File: src/rtl/mem_pkg.sv
// Shared widths, depth and FSM state type for the data-memory master.
package mem_pkg;

   localparam int unsigned ADDR_W    = 14;
   localparam int unsigned DATA_W    = 32;
   localparam int unsigned MEM_DEPTH = 16;
   localparam int unsigned LEN_W     = 4;

   typedef enum logic [1:0] {IDLE, WRITE, READ, DRAIN} mem_state_t;

endpackage

File: src/rtl/data_memory_master_if.sv
// Request, store-data, load-data and memory-side signals of the data-memory master.
interface data_memory_master_if;
   import mem_pkg::*;

   logic              req_valid;
   logic              req_ready;
   logic              req_write;
   logic [ADDR_W-1:0] req_addr;
   logic [LEN_W-1:0]  req_len;
   logic              wr_valid;
   logic              wr_ready;
   logic [DATA_W-1:0] wr_data;
   logic              rd_valid;
   logic              rd_ready;
   logic [DATA_W-1:0] rd_data;
   logic              rd_last;
   logic              busy;
   logic              err;
   logic              mem_enable;
   logic              mem_read_enable;
   logic              mem_write_enable;
   logic [ADDR_W-1:0] mem_address;
   logic [DATA_W-1:0] mem_input_data;
   logic [DATA_W-1:0] mem_output_data;

   modport master (
      input  req_valid, req_write, req_addr, req_len, wr_valid, wr_data, rd_ready,
             mem_output_data,
      output req_ready, wr_ready, rd_valid, rd_data, rd_last, busy, err, mem_enable,
             mem_read_enable, mem_write_enable, mem_address, mem_input_data
   );

   modport slave (
      output req_valid, req_write, req_addr, req_len, wr_valid, wr_data, rd_ready,
             mem_output_data,
      input  req_ready, wr_ready, rd_valid, rd_data, rd_last, busy, err, mem_enable,
             mem_read_enable, mem_write_enable, mem_address, mem_input_data
   );

endinterface

File: src/rtl/mem_resp_fifo.sv
// Two-entry response FIFO for load data; each entry carries {last, data}.
module mem_resp_fifo
   import mem_pkg::*;
#(
   parameter int unsigned WIDTH = DATA_W + 1
) (
   input  logic             clk,
   input  logic             rst,
   input  logic             push,
   input  logic [WIDTH-1:0] push_data,
   input  logic             pop,
   output logic [WIDTH-1:0] pop_data,
   output logic [1:0]       count
);

   logic [WIDTH-1:0] mem_q [2];
   logic             wptr_q, rptr_q;
   logic [1:0]       count_q;

   // Upstream credit accounting guarantees no push while full.
   always_ff @(posedge clk or posedge rst) begin
      if (rst) begin
         mem_q[0] <= '0;
         mem_q[1] <= '0;
         wptr_q   <= 1'b0;
         rptr_q   <= 1'b0;
         count_q  <= 2'd0;
      end else begin
         if (push) begin
            mem_q[wptr_q] <= push_data;
            wptr_q        <= ~wptr_q;
         end
         if (pop) rptr_q <= ~rptr_q;
         count_q <= count_q + {1'b0, push} - {1'b0, pop};
      end
   end

   assign pop_data = mem_q[rptr_q];
   assign count    = count_q;

endmodule

File: src/rtl/data_memory_master.sv
// Burst initiator for the single-port data memory (1-cycle read latency, no backpressure).
// Define MEM_BOUNDS_CHECK_EN to reject requests that run past MEM_DEPTH with an err pulse.
module data_memory_master (
   input logic                 clk,
   input logic                 rst,
   data_memory_master_if.master bus
);
   import mem_pkg::*;

   mem_state_t        state_q, state_d;
   logic [ADDR_W-1:0] addr_q, addr_d;
   logic [LEN_W-1:0]  left_q, left_d;
   logic              rd_en_q, rd_en_d, wr_en_q, wr_en_d, en_q;
   logic [ADDR_W-1:0] mem_addr_q, mem_addr_d;
   logic [DATA_W-1:0] mem_wdata_q, mem_wdata_d;
   logic              last1_q, last1_d;
   logic              pend_q, last2_q;
   logic              err_q, err_d;
   logic [1:0]        fifo_count;
   logic [DATA_W:0]   fifo_out;
   logic              fifo_pop, idle_clear, accept, bad_req, can_issue;
   logic [2:0]        outstanding;

`ifdef MEM_BOUNDS_CHECK_EN
   logic [ADDR_W:0] end_addr;
   assign end_addr = {1'b0, bus.req_addr} + {{(ADDR_W + 1 - LEN_W){1'b0}}, bus.req_len};
   assign bad_req  = end_addr >= MEM_DEPTH[ADDR_W:0];
`else
   assign bad_req = 1'b0;
`endif

   // pend_q marks read data sitting on mem_output_data this cycle.
   assign idle_clear  = (fifo_count == 2'd0) && !rd_en_q && !pend_q;
   assign fifo_pop    = bus.rd_valid && bus.rd_ready;
   assign outstanding = {1'b0, fifo_count} + {2'b0, rd_en_q} + {2'b0, pend_q} - {2'b0, fifo_pop};
   assign can_issue   = outstanding < 3'd2;
   assign accept      = bus.req_valid && bus.req_ready;

   always_comb begin
      state_d     = state_q;
      addr_d      = addr_q;
      left_d      = left_q;
      rd_en_d     = 1'b0;
      wr_en_d     = 1'b0;
      mem_addr_d  = mem_addr_q;
      mem_wdata_d = mem_wdata_q;
      last1_d     = 1'b0;
      err_d       = 1'b0;
      unique case (state_q)
         IDLE: begin
            if (accept) begin
               if (bad_req) begin
                  err_d = 1'b1;
               end else if (bus.req_write) begin
                  state_d = WRITE;
                  addr_d  = bus.req_addr;
                  left_d  = bus.req_len;
               end else begin
                  // First read goes out on the accept edge itself.
                  rd_en_d    = 1'b1;
                  mem_addr_d = bus.req_addr;
                  addr_d     = bus.req_addr + 1'b1;
                  last1_d    = (bus.req_len == '0);
                  left_d     = bus.req_len - 1'b1;
                  state_d    = (bus.req_len == '0) ? DRAIN : READ;
               end
            end
         end
         WRITE: begin
            if (bus.wr_valid) begin
               wr_en_d     = 1'b1;
               mem_addr_d  = addr_q;
               mem_wdata_d = bus.wr_data;
               addr_d      = addr_q + 1'b1;
               left_d      = left_q - 1'b1;
               if (left_q == '0) state_d = IDLE;
            end
         end
         READ: begin
            if (can_issue) begin
               rd_en_d    = 1'b1;
               mem_addr_d = addr_q;
               addr_d     = addr_q + 1'b1;
               last1_d    = (left_q == '0);
               left_d     = left_q - 1'b1;
               if (left_q == '0) state_d = DRAIN;
            end
         end
         DRAIN: begin
            if (idle_clear) state_d = IDLE;
         end
         default: state_d = IDLE;
      endcase
   end

   always_ff @(posedge clk or posedge rst) begin
      if (rst) begin
         state_q     <= IDLE;
         addr_q      <= '0;
         left_q      <= '0;
         rd_en_q     <= 1'b0;
         wr_en_q     <= 1'b0;
         en_q        <= 1'b0;
         mem_addr_q  <= '0;
         mem_wdata_q <= '0;
         last1_q     <= 1'b0;
         pend_q      <= 1'b0;
         last2_q     <= 1'b0;
         err_q       <= 1'b0;
      end else begin
         state_q     <= state_d;
         addr_q      <= addr_d;
         left_q      <= left_d;
         rd_en_q     <= rd_en_d;
         wr_en_q     <= wr_en_d;
         en_q        <= rd_en_d | wr_en_d;
         mem_addr_q  <= mem_addr_d;
         mem_wdata_q <= mem_wdata_d;
         last1_q     <= last1_d;
         pend_q      <= rd_en_q;
         last2_q     <= last1_q;
         err_q       <= err_d;
      end
   end

   mem_resp_fifo #(
      .WIDTH(DATA_W + 1)
   ) u_resp_fifo (
      .clk      (clk),
      .rst      (rst),
      .push     (pend_q),
      .push_data({last2_q, bus.mem_output_data}),
      .pop      (fifo_pop),
      .pop_data (fifo_out),
      .count    (fifo_count)
   );

   assign bus.req_ready        = (state_q == IDLE) && idle_clear;
   assign bus.wr_ready         = (state_q == WRITE);
   assign bus.rd_valid         = (fifo_count != 2'd0);
   assign bus.rd_data          = fifo_out[DATA_W-1:0];
   assign bus.rd_last          = fifo_out[DATA_W];
   assign bus.busy             = (state_q != IDLE) || !idle_clear;
   assign bus.err              = err_q;
   assign bus.mem_enable       = en_q;
   assign bus.mem_read_enable  = rd_en_q;
   assign bus.mem_write_enable = wr_en_q;
   assign bus.mem_address      = mem_addr_q;
   assign bus.mem_input_data   = mem_wdata_q;

endmodule

File: src/flat_wrapper.sv
// flat-port wrapper written by rule: the top's interface ports become plain ports
module data_memory_master_flat import mem_pkg::*;
  (clk, rst, bus_req_valid, bus_req_write, bus_req_addr, bus_req_len, bus_wr_valid, bus_wr_data, bus_rd_ready, bus_mem_output_data, bus_req_ready, bus_wr_ready, bus_rd_valid, bus_rd_data, bus_rd_last, bus_busy, bus_err, bus_mem_enable, bus_mem_read_enable, bus_mem_write_enable, bus_mem_address, bus_mem_input_data);
  data_memory_master_if bus_i ();
  input logic clk;
  input logic rst;
  input wire logic [$bits(bus_i.req_valid)-1:0] bus_req_valid;
  input wire logic [$bits(bus_i.req_write)-1:0] bus_req_write;
  input wire logic [$bits(bus_i.req_addr)-1:0] bus_req_addr;
  input wire logic [$bits(bus_i.req_len)-1:0] bus_req_len;
  input wire logic [$bits(bus_i.wr_valid)-1:0] bus_wr_valid;
  input wire logic [$bits(bus_i.wr_data)-1:0] bus_wr_data;
  input wire logic [$bits(bus_i.rd_ready)-1:0] bus_rd_ready;
  input wire logic [$bits(bus_i.mem_output_data)-1:0] bus_mem_output_data;
  output wire logic [$bits(bus_i.req_ready)-1:0] bus_req_ready;
  output wire logic [$bits(bus_i.wr_ready)-1:0] bus_wr_ready;
  output wire logic [$bits(bus_i.rd_valid)-1:0] bus_rd_valid;
  output wire logic [$bits(bus_i.rd_data)-1:0] bus_rd_data;
  output wire logic [$bits(bus_i.rd_last)-1:0] bus_rd_last;
  output wire logic [$bits(bus_i.busy)-1:0] bus_busy;
  output wire logic [$bits(bus_i.err)-1:0] bus_err;
  output wire logic [$bits(bus_i.mem_enable)-1:0] bus_mem_enable;
  output wire logic [$bits(bus_i.mem_read_enable)-1:0] bus_mem_read_enable;
  output wire logic [$bits(bus_i.mem_write_enable)-1:0] bus_mem_write_enable;
  output wire logic [$bits(bus_i.mem_address)-1:0] bus_mem_address;
  output wire logic [$bits(bus_i.mem_input_data)-1:0] bus_mem_input_data;
  assign bus_i.req_valid = bus_req_valid;
  assign bus_i.req_write = bus_req_write;
  assign bus_i.req_addr = bus_req_addr;
  assign bus_i.req_len = bus_req_len;
  assign bus_i.wr_valid = bus_wr_valid;
  assign bus_i.wr_data = bus_wr_data;
  assign bus_i.rd_ready = bus_rd_ready;
  assign bus_i.mem_output_data = bus_mem_output_data;
  assign bus_req_ready = bus_i.req_ready;
  assign bus_wr_ready = bus_i.wr_ready;
  assign bus_rd_valid = bus_i.rd_valid;
  assign bus_rd_data = bus_i.rd_data;
  assign bus_rd_last = bus_i.rd_last;
  assign bus_busy = bus_i.busy;
  assign bus_err = bus_i.err;
  assign bus_mem_enable = bus_i.mem_enable;
  assign bus_mem_read_enable = bus_i.mem_read_enable;
  assign bus_mem_write_enable = bus_i.mem_write_enable;
  assign bus_mem_address = bus_i.mem_address;
  assign bus_mem_input_data = bus_i.mem_input_data;
  data_memory_master u_core (.clk(clk), .rst(rst), .bus(bus_i));
endmodule
File: config.mk
export PLATFORM = asap7
export DESIGN_NAME = data_memory_master_flat
export DESIGN_NICKNAME = d
export VERILOG_FILES = /design/src/rtl/mem_pkg.sv /design/src/rtl/data_memory_master_if.sv /design/src/rtl/mem_resp_fifo.sv /design/src/rtl/data_memory_master.sv /design/src/flat_wrapper.sv
export SDC_FILE = /design/constraint.sdc
export NUM_CORES = 1
export LEC_CHECK = 0
export ABC_AREA = 1
export BUFFER_PORTS_ARGS = -buffer_cell BUFx2_ASAP7_75t_R
export CAP_MARGIN = 20
export CELL_PAD_IN_SITES_DETAIL_PLACEMENT = 0
export CELL_PAD_IN_SITES_GLOBAL_PLACEMENT = 1
export CORE_ASPECT_RATIO = 0.8
export CORE_MARGIN = 3
export CORE_UTILIZATION = 30
export CORNER = WC
export DETAILED_ROUTE_END_ITERATION = 8
export MAX_ROUTING_LAYER = M5
export PLACE_DENSITY_LB_ADDON = 0.1
export SETUP_SLACK_MARGIN = 5.0
export SKIP_CTS_REPAIR_TIMING = 1
export SLEW_MARGIN = 20
export SYNTH_ARGS = -nofsm -noshare
export SYNTH_HDL_FRONTEND = slang
export SYNTH_SLANG_ARGS = --single-unit
File: constraint.sdc
# times in ps, capacitances in fF
create_clock -name clk -period 1310 [get_ports clk]
set_input_delay 131 -clock clk [delete_from_list [all_inputs] [get_ports clk]]
set_output_delay 131 -clock clk [all_outputs]
set_load 0.5 [all_outputs]
==> results.tsv, run 1 <==
metric	value	unit
cts_buffer_depth	2	
cts.sinks	142	
via_per_inst	6.279	
crit_slowest_cell	DFFASRHQNx1	
cp.required	1179	ps
setup_tns	0	ps
crit_path_cell_trace	BUFx5, NOR2x1, AO21x1, BUFx2	
finalWeightedCongestion	0.5805	
seq_area_frac_synth	45.20	%
async_flop_share	100.0	%
dieArea	673.6	um^2
cp_slowest_stage_delay	137	ps
final_hold_viol_count	0	
ys.flop_type	DFFASRHQNx1	
drv_slew	0	
grt_max_degree	73	
cts-root-buf	BUFx8	
io_buffers	173	
insertion_delay	114	ps
core-area	390.5	um^2
r2r_slack	664	ps
die-height	23.82	um
grt_pass1_vias	7540	
dr.pass1.iters	4	
fin_hold_ws	46.22	ps
grt_pass1_wl	4.557	mm
r2r-end	u_core.addr_q[3]$_DFFE_PP0P_	
vias	8238	
fin_crit	656.3	ps
outcome	finished, final reports clean	
area_growth	23.04	%
p_leak	1330	nW
cts_tree	built	
syn_area	119.1	um^2
worst_pin_slew	251.5	ps
clk_pin_slew_worst_paths	19	ps
max_cap_violations	0	
htreeDepth	4	
nets	1257	
post_drt_wl_per_cell	2.337	um
max_freq	1524	MHz
rsz0062_at_grt	false	
wl	3.066	mm
dp.cells	1276	
multiInputGateArea	55.30	um^2
start_kind	flop	
hold-path-cell-count	2	
grt_usage	7.190	%
drive_above_1_share	25.38	%
slew_headroom	21.40	%
r2r-start	u_core.state_q[0]$_DFFE_PP0P_	
die_w	28.28	um
min_path_type	primary input to flop	
min-delay-start	bus_wr_data[22]	
postPlaceCellArea	138.4	um^2
ir_drop	0.001341	V
finalCritPeriodShare	50.10	%
regArea	53.83	um^2
cp.arrival	525	ps
stdcell_area	146.5	um^2
overflow	0	
final-instance-count-excl-fill	1312	
hpwlAfterDp	2.299	mm
ff2ff_path_depth	9	
synth_cell_types	37	
io_pins	175	
skew	7.981	ps
synthCells	870	
n_antenna_cell	0	
critPathKind	flop to primary output	
fillCellCount	2030	
cp_max_fo	59	
core.rowCount	65	
hold_end	u_core.bus.mem_input_data[22]$_DFFE_PP0P_	
cts_buffers	17	
final_antenna_net_count	0	
synth-seq-cells	142	
drt_first_iter_violations	119	
yosysWarnings	1	
layout_commonest_cell	BUFx2	
final_cell_mix	176 x BUFx2, 142 x DFFASRHQNx1, 142 x TIEHIx1	
p_total	662.7	uW
power.density	4522	mW/mm^2
drcViolationCount	0	
syn_area_per_cell	0.1369	um^2
start_util	30.50	%
crit_path_end_kind	primary output	
finalSetupViolations	0	
-- power by group --
| group | switching (mW) | total (mW) | internal [mW] | leakage [nW] |
|---|---|---|---|---|
| Sequential | 0.0390 | 0.208 | 0.169 | 331 |
| Clock | 0.0476 | 0.132 | 0.0838 | 152 |
| Combinational | 0.169 | 0.323 | 0.153 | 847 |
-- synth_stat cells (12+ instances only) --
cell,instances,area (um^2)
AND3x1,24,2.100
NOR2x1,138,12.07
NAND3x1,25,4.010
DFFASRHQNx1,142,53.83
NAND2x2,12,1.750
OAI21x1,45,5.249
BUFx2,37,2.697
OA21x2,35,3.572
NAND2x1,69,6.036
XOR2x2,12,1.925
AO21x1,137,11.98
INVx1,126,5.511
AOI21x1,18,2.100
-- state kept, by name, summed over array words and instances (netlist names), 2 cells and up --
register	cells
u_core.bus.mem_address	14
u_core.u_resp_fifo.count	2
u_core.addr_q	14
u_core.state_q	2
u_core.u_resp_fifo.mem_q	66
u_core.left_q	4
u_core.bus.mem_input_data	32
-- worst max-delay path: cells and delay by family, from the launching register on --
family / cells / cell delay, ps
compound gates: 1 / 44
flops: 1 / 137
buf+inv: 2 / 148
simple gates: 1 / 48
-- through the flow --
stage | setup slack [ps] | utilization, %
global placement | 666.4 | 35.44
CTS | 654.7 | 37.29
detailed placement | 665.7 | 35.44
floorplan | 501.5 | -
finish | 653.7 | 37.53
global route | 627.7 | 37.53
-- layout make-up --
type / count / share of cell area [%]
clock buffers: 22 / 4.318
inverters: 129 / 3.920
repair buffers: 186 / 9.830
tie cells: 143 / 4.268
flip-flops and latches: 142 / 36.73
clock inverters: 10 / 0.6069
multi-input cells: 550 / 37.74
well taps: 130 / 2.587
-- how the worst max path moves through the flow --
stage	slack [ps]	end	from
floorplan	502	u_core.addr_q[0]$_DFFE_PP0P_	rst
global placement	666	u_core.addr_q[3]$_DFFE_PP0P_	u_core.state_q[0]$_DFFE_PP0P_
detailed placement	666	u_core.addr_q[3]$_DFFE_PP0P_	u_core.state_q[0]$_DFFE_PP0P_
CTS	655	bus_rd_data[29]	u_core.u_resp_fifo.rptr_q$_DFFE_PP0P_
global route	628	bus_rd_data[24]	u_core.u_resp_fifo.rptr_q$_DFFE_PP0P_
finish	654	bus_rd_data[26]	u_core.u_resp_fifo.rptr_q$_DFFE_PP0P_
-- cells by family after synthesis --
family,count (synthesis),synth area share (%)
AND/OR/NAND/NOR,292,24.27
other,2,0.07345
buffers and inverters,176,8.300
XOR/XNOR,15,2.032
AO/OA/AOI/OAI,243,20.12
flip-flops,142,45.20
-- metal layers --
metal / wire length (um) / track usage [%]
M2: 1286 / 12.36
M3: 1241 / 9.160
M4: 377 / 4.013
M5: 161 / 1.875
M6: 0 / -
M7: 0 / -
No activity file was read; power rests on OpenSTA's default activity.
==> run 2, diff against run 1 <==
==> constraint.sdc (replaced) <==
# times in ps, capacitances in fF
create_clock -name clk -period 580 [get_ports clk]
set_input_delay 58 -clock clk [delete_from_list [all_inputs] [get_ports clk]]
set_output_delay 58 -clock clk [all_outputs]
set_load 0.5 [all_outputs]
==> results.tsv, run 2 (synthesized netlist as in run 1, its figures left out) <==
metric	value	unit	change
largest_register	u_core.u_resp_fifo.mem_q		
via_per_inst	6.083		-3.1%
crit_path_cell_trace	NAND2x2, NAND3x2, XOR2x1, INVx2, AOI21x1, NOR2x2, NAND2x2, NAND2x2, BUFx6f, OAI21x1		
skew	12.56	ps	+4.582 ps
drive_above_1_share	32.72	%	+7.3 points
ir_drop	0.002950	V	+120%
cp.arrival	619	ps	+94 ps
insertion_delay	117	ps	+3 ps
power.density	9677	mW/mm^2	+110%
drv_slew	0		unchanged
max_freq	1842	MHz	
p_comb_share	49.9	%	+1.1 points
wl	3.146	mm	+2.6%
r2r-start	u_core.u_resp_fifo.count[0]$_DFF_PP0_		
n_antenna_cell	0		unchanged
swShare	38.28	%	-0.32 points
crit_path_end_kind	flop		
post_drt_wl_per_cell	2.183	um	-6.6%
drcViolationCount	0		unchanged
nets	1389		+11%
final_antenna_net_count	0		unchanged
cp_slowest_stage_delay	116	ps	-21 ps
final_cell_mix	309 x BUFx2, 142 x DFFASRHQNx1, 142 x TIEHIx1		
core-area	390.5	um^2	unchanged
crit_top_cell	NAND2x2		
worst_pin_slew	212.0	ps	-39.52 ps
drt_first_iter_violations	188		+58%
htreeDepth	4		unchanged
hpwlAfterDp	2.376	mm	+3.4%
max_cap_violations	0		unchanged
start_util	30.50	%	unchanged
die_w	28.28	um	unchanged
setup_tns	0	ps	unchanged
dieArea	673.6	um^2	unchanged
crit_slowest_cell	DFFASRHQNx1		
rsz0062_at_grt	false		
cts_buffers	17		unchanged
startpoint	u_core.u_resp_fifo.count[0]$_DFF_PP0_		
core.rowCount	65		unchanged
vias	8766		+6.4%
grt_pass1_wl	4.628	mm	+1.6%
grt_usage	7.315	%	+0.12 points
finalSetupViolations	0		unchanged
fin_hold_ws	5.684	ps	-40.54 ps
layout_commonest_cell	BUFx2		
final_hold_viol_count	0		unchanged
start_kind	flop		
overflow	0		unchanged
slew_headroom	33.75	%	+12 points
io_buffers	173		unchanged
finalWeightedCongestion	0.5839		+0.59%
cts-root-buf	BUFx8		
critPathKind	flop to flop		
fin_crit	542.8	ps	
crit_family	simple AND/OR/NAND/NOR gates		
min_path_type	primary input to flop		
clk_pin_slew_worst_paths	18	ps	about the same
cts_buffer_depth	2		unchanged
grt_max_degree	71		-2.7%
seqPwrFrac	31.2	%	-0.2 points
cts_tree	built		
largest_register_ffs	66		unchanged
finalCritPeriodShare	93.59	%	
switching_power	576.2	uW	+130%
outcome	finished, final reports clean		
cp_max_fo	8		-86%
cp.required	657	ps	-522 ps
area_growth	30.58	%	
min-delay-start	bus_mem_output_data[9]		
io_pins	175		unchanged
dr.pass1.iters	4		unchanged
clkPwrFrac	18.9	%	-0.9 points
grt_pass1_vias	7631		+1.2%
die-height	23.82	um	unchanged
p_leak	1441	nW	+8.3%
critPathBufInv	2		unchanged
cts.sinks	142		unchanged
internal_power	927.4	uW	+130%
-- run 2: changes by cell type in the layout (fill, tap and decap cells not counted), sizes merged --
cell,change
BUF,+135
INV,-6
-- run 2: layer usage --
metal	GRT usage, %	routed length (um)	part of all wire (%)
M7	-	0	0
M4	3.962	343	11
M2	12.72	1364	43
M5	2.190	180	5.7
M3	9.076	1258	40
M6	-	0	0
-- run 2: worst min-delay path, cell delays in order --
cell	delay, ps
BUFx2	23
BUFx2	28
OA21x2	35
-- run 2: path summary, 6_finish.rpt --
path                            slack [ps]  cells past startpoint                                   endpoint
min in group asynchronous               17                      3  u_core.bus.mem_input_data[28]$_DFFE_PP0P_
worst max-delay path                    37                     10               u_core.addr_q[9]$_DFFE_PP0P_
worst min register to register          64                      1                   u_core.last2_q$_DFF_PP0_
max in group asynchronous              383                      4      u_core.u_resp_fifo.count[0]$_DFF_PP0_
worst max register to register          37                     10               u_core.addr_q[9]$_DFFE_PP0P_
worst min-delay path                     6                      3   u_core.u_resp_fifo.mem_q[42]$_DFFE_PP0P_
-- run 2: power groups by stage --
stage	Clock [mW]	Sequential, mW	Combinational (mW)
6_report	0.285	0.469	0.752
5_1_grt	0.299	0.478	0.809
4_1_cts	0.290	0.470	0.754
3_5_place_dp	0	0.472	0.751
3_3_place_gp	0	0.473	0.751
2_1_floorplan	0	0.457	0.599
-- run 2: metrics by stage --
step | instance area (um^2) | cells | total power, mW | setup slack, ps | utilization, %
floorplan | 125.3 | 1011 | 1.056 | 68.71 | -
global placement | 139.7 | 1290 | 1.225 | 18.38 | 35.79
detailed placement | 139.7 | 1290 | 1.223 | 14.88 | 35.79
CTS | 146.6 | 1319 | 1.514 | 9.358 | 37.54
global route | 155.5 | 1441 | 1.586 | 9.560 | 39.83
finish | 155.5 | 1441 | 1.505 | 37.19 | 39.83
-- run 2: layout make-up --
| type | count | area, um^2 |
|---|---|---|
| fill | 2053 | 234.9 |
| timing repair buffer | 318 | 23.77 |
| sequential | 142 | 53.83 |
| tap | 130 | 3.791 |
| multi-input combinational | 550 | 55.30 |
| tie | 143 | 6.255 |
| inverter | 129 | 5.774 |
| clock inverter | 4 | 0.3208 |
| clock buffer | 25 | 6.488 |
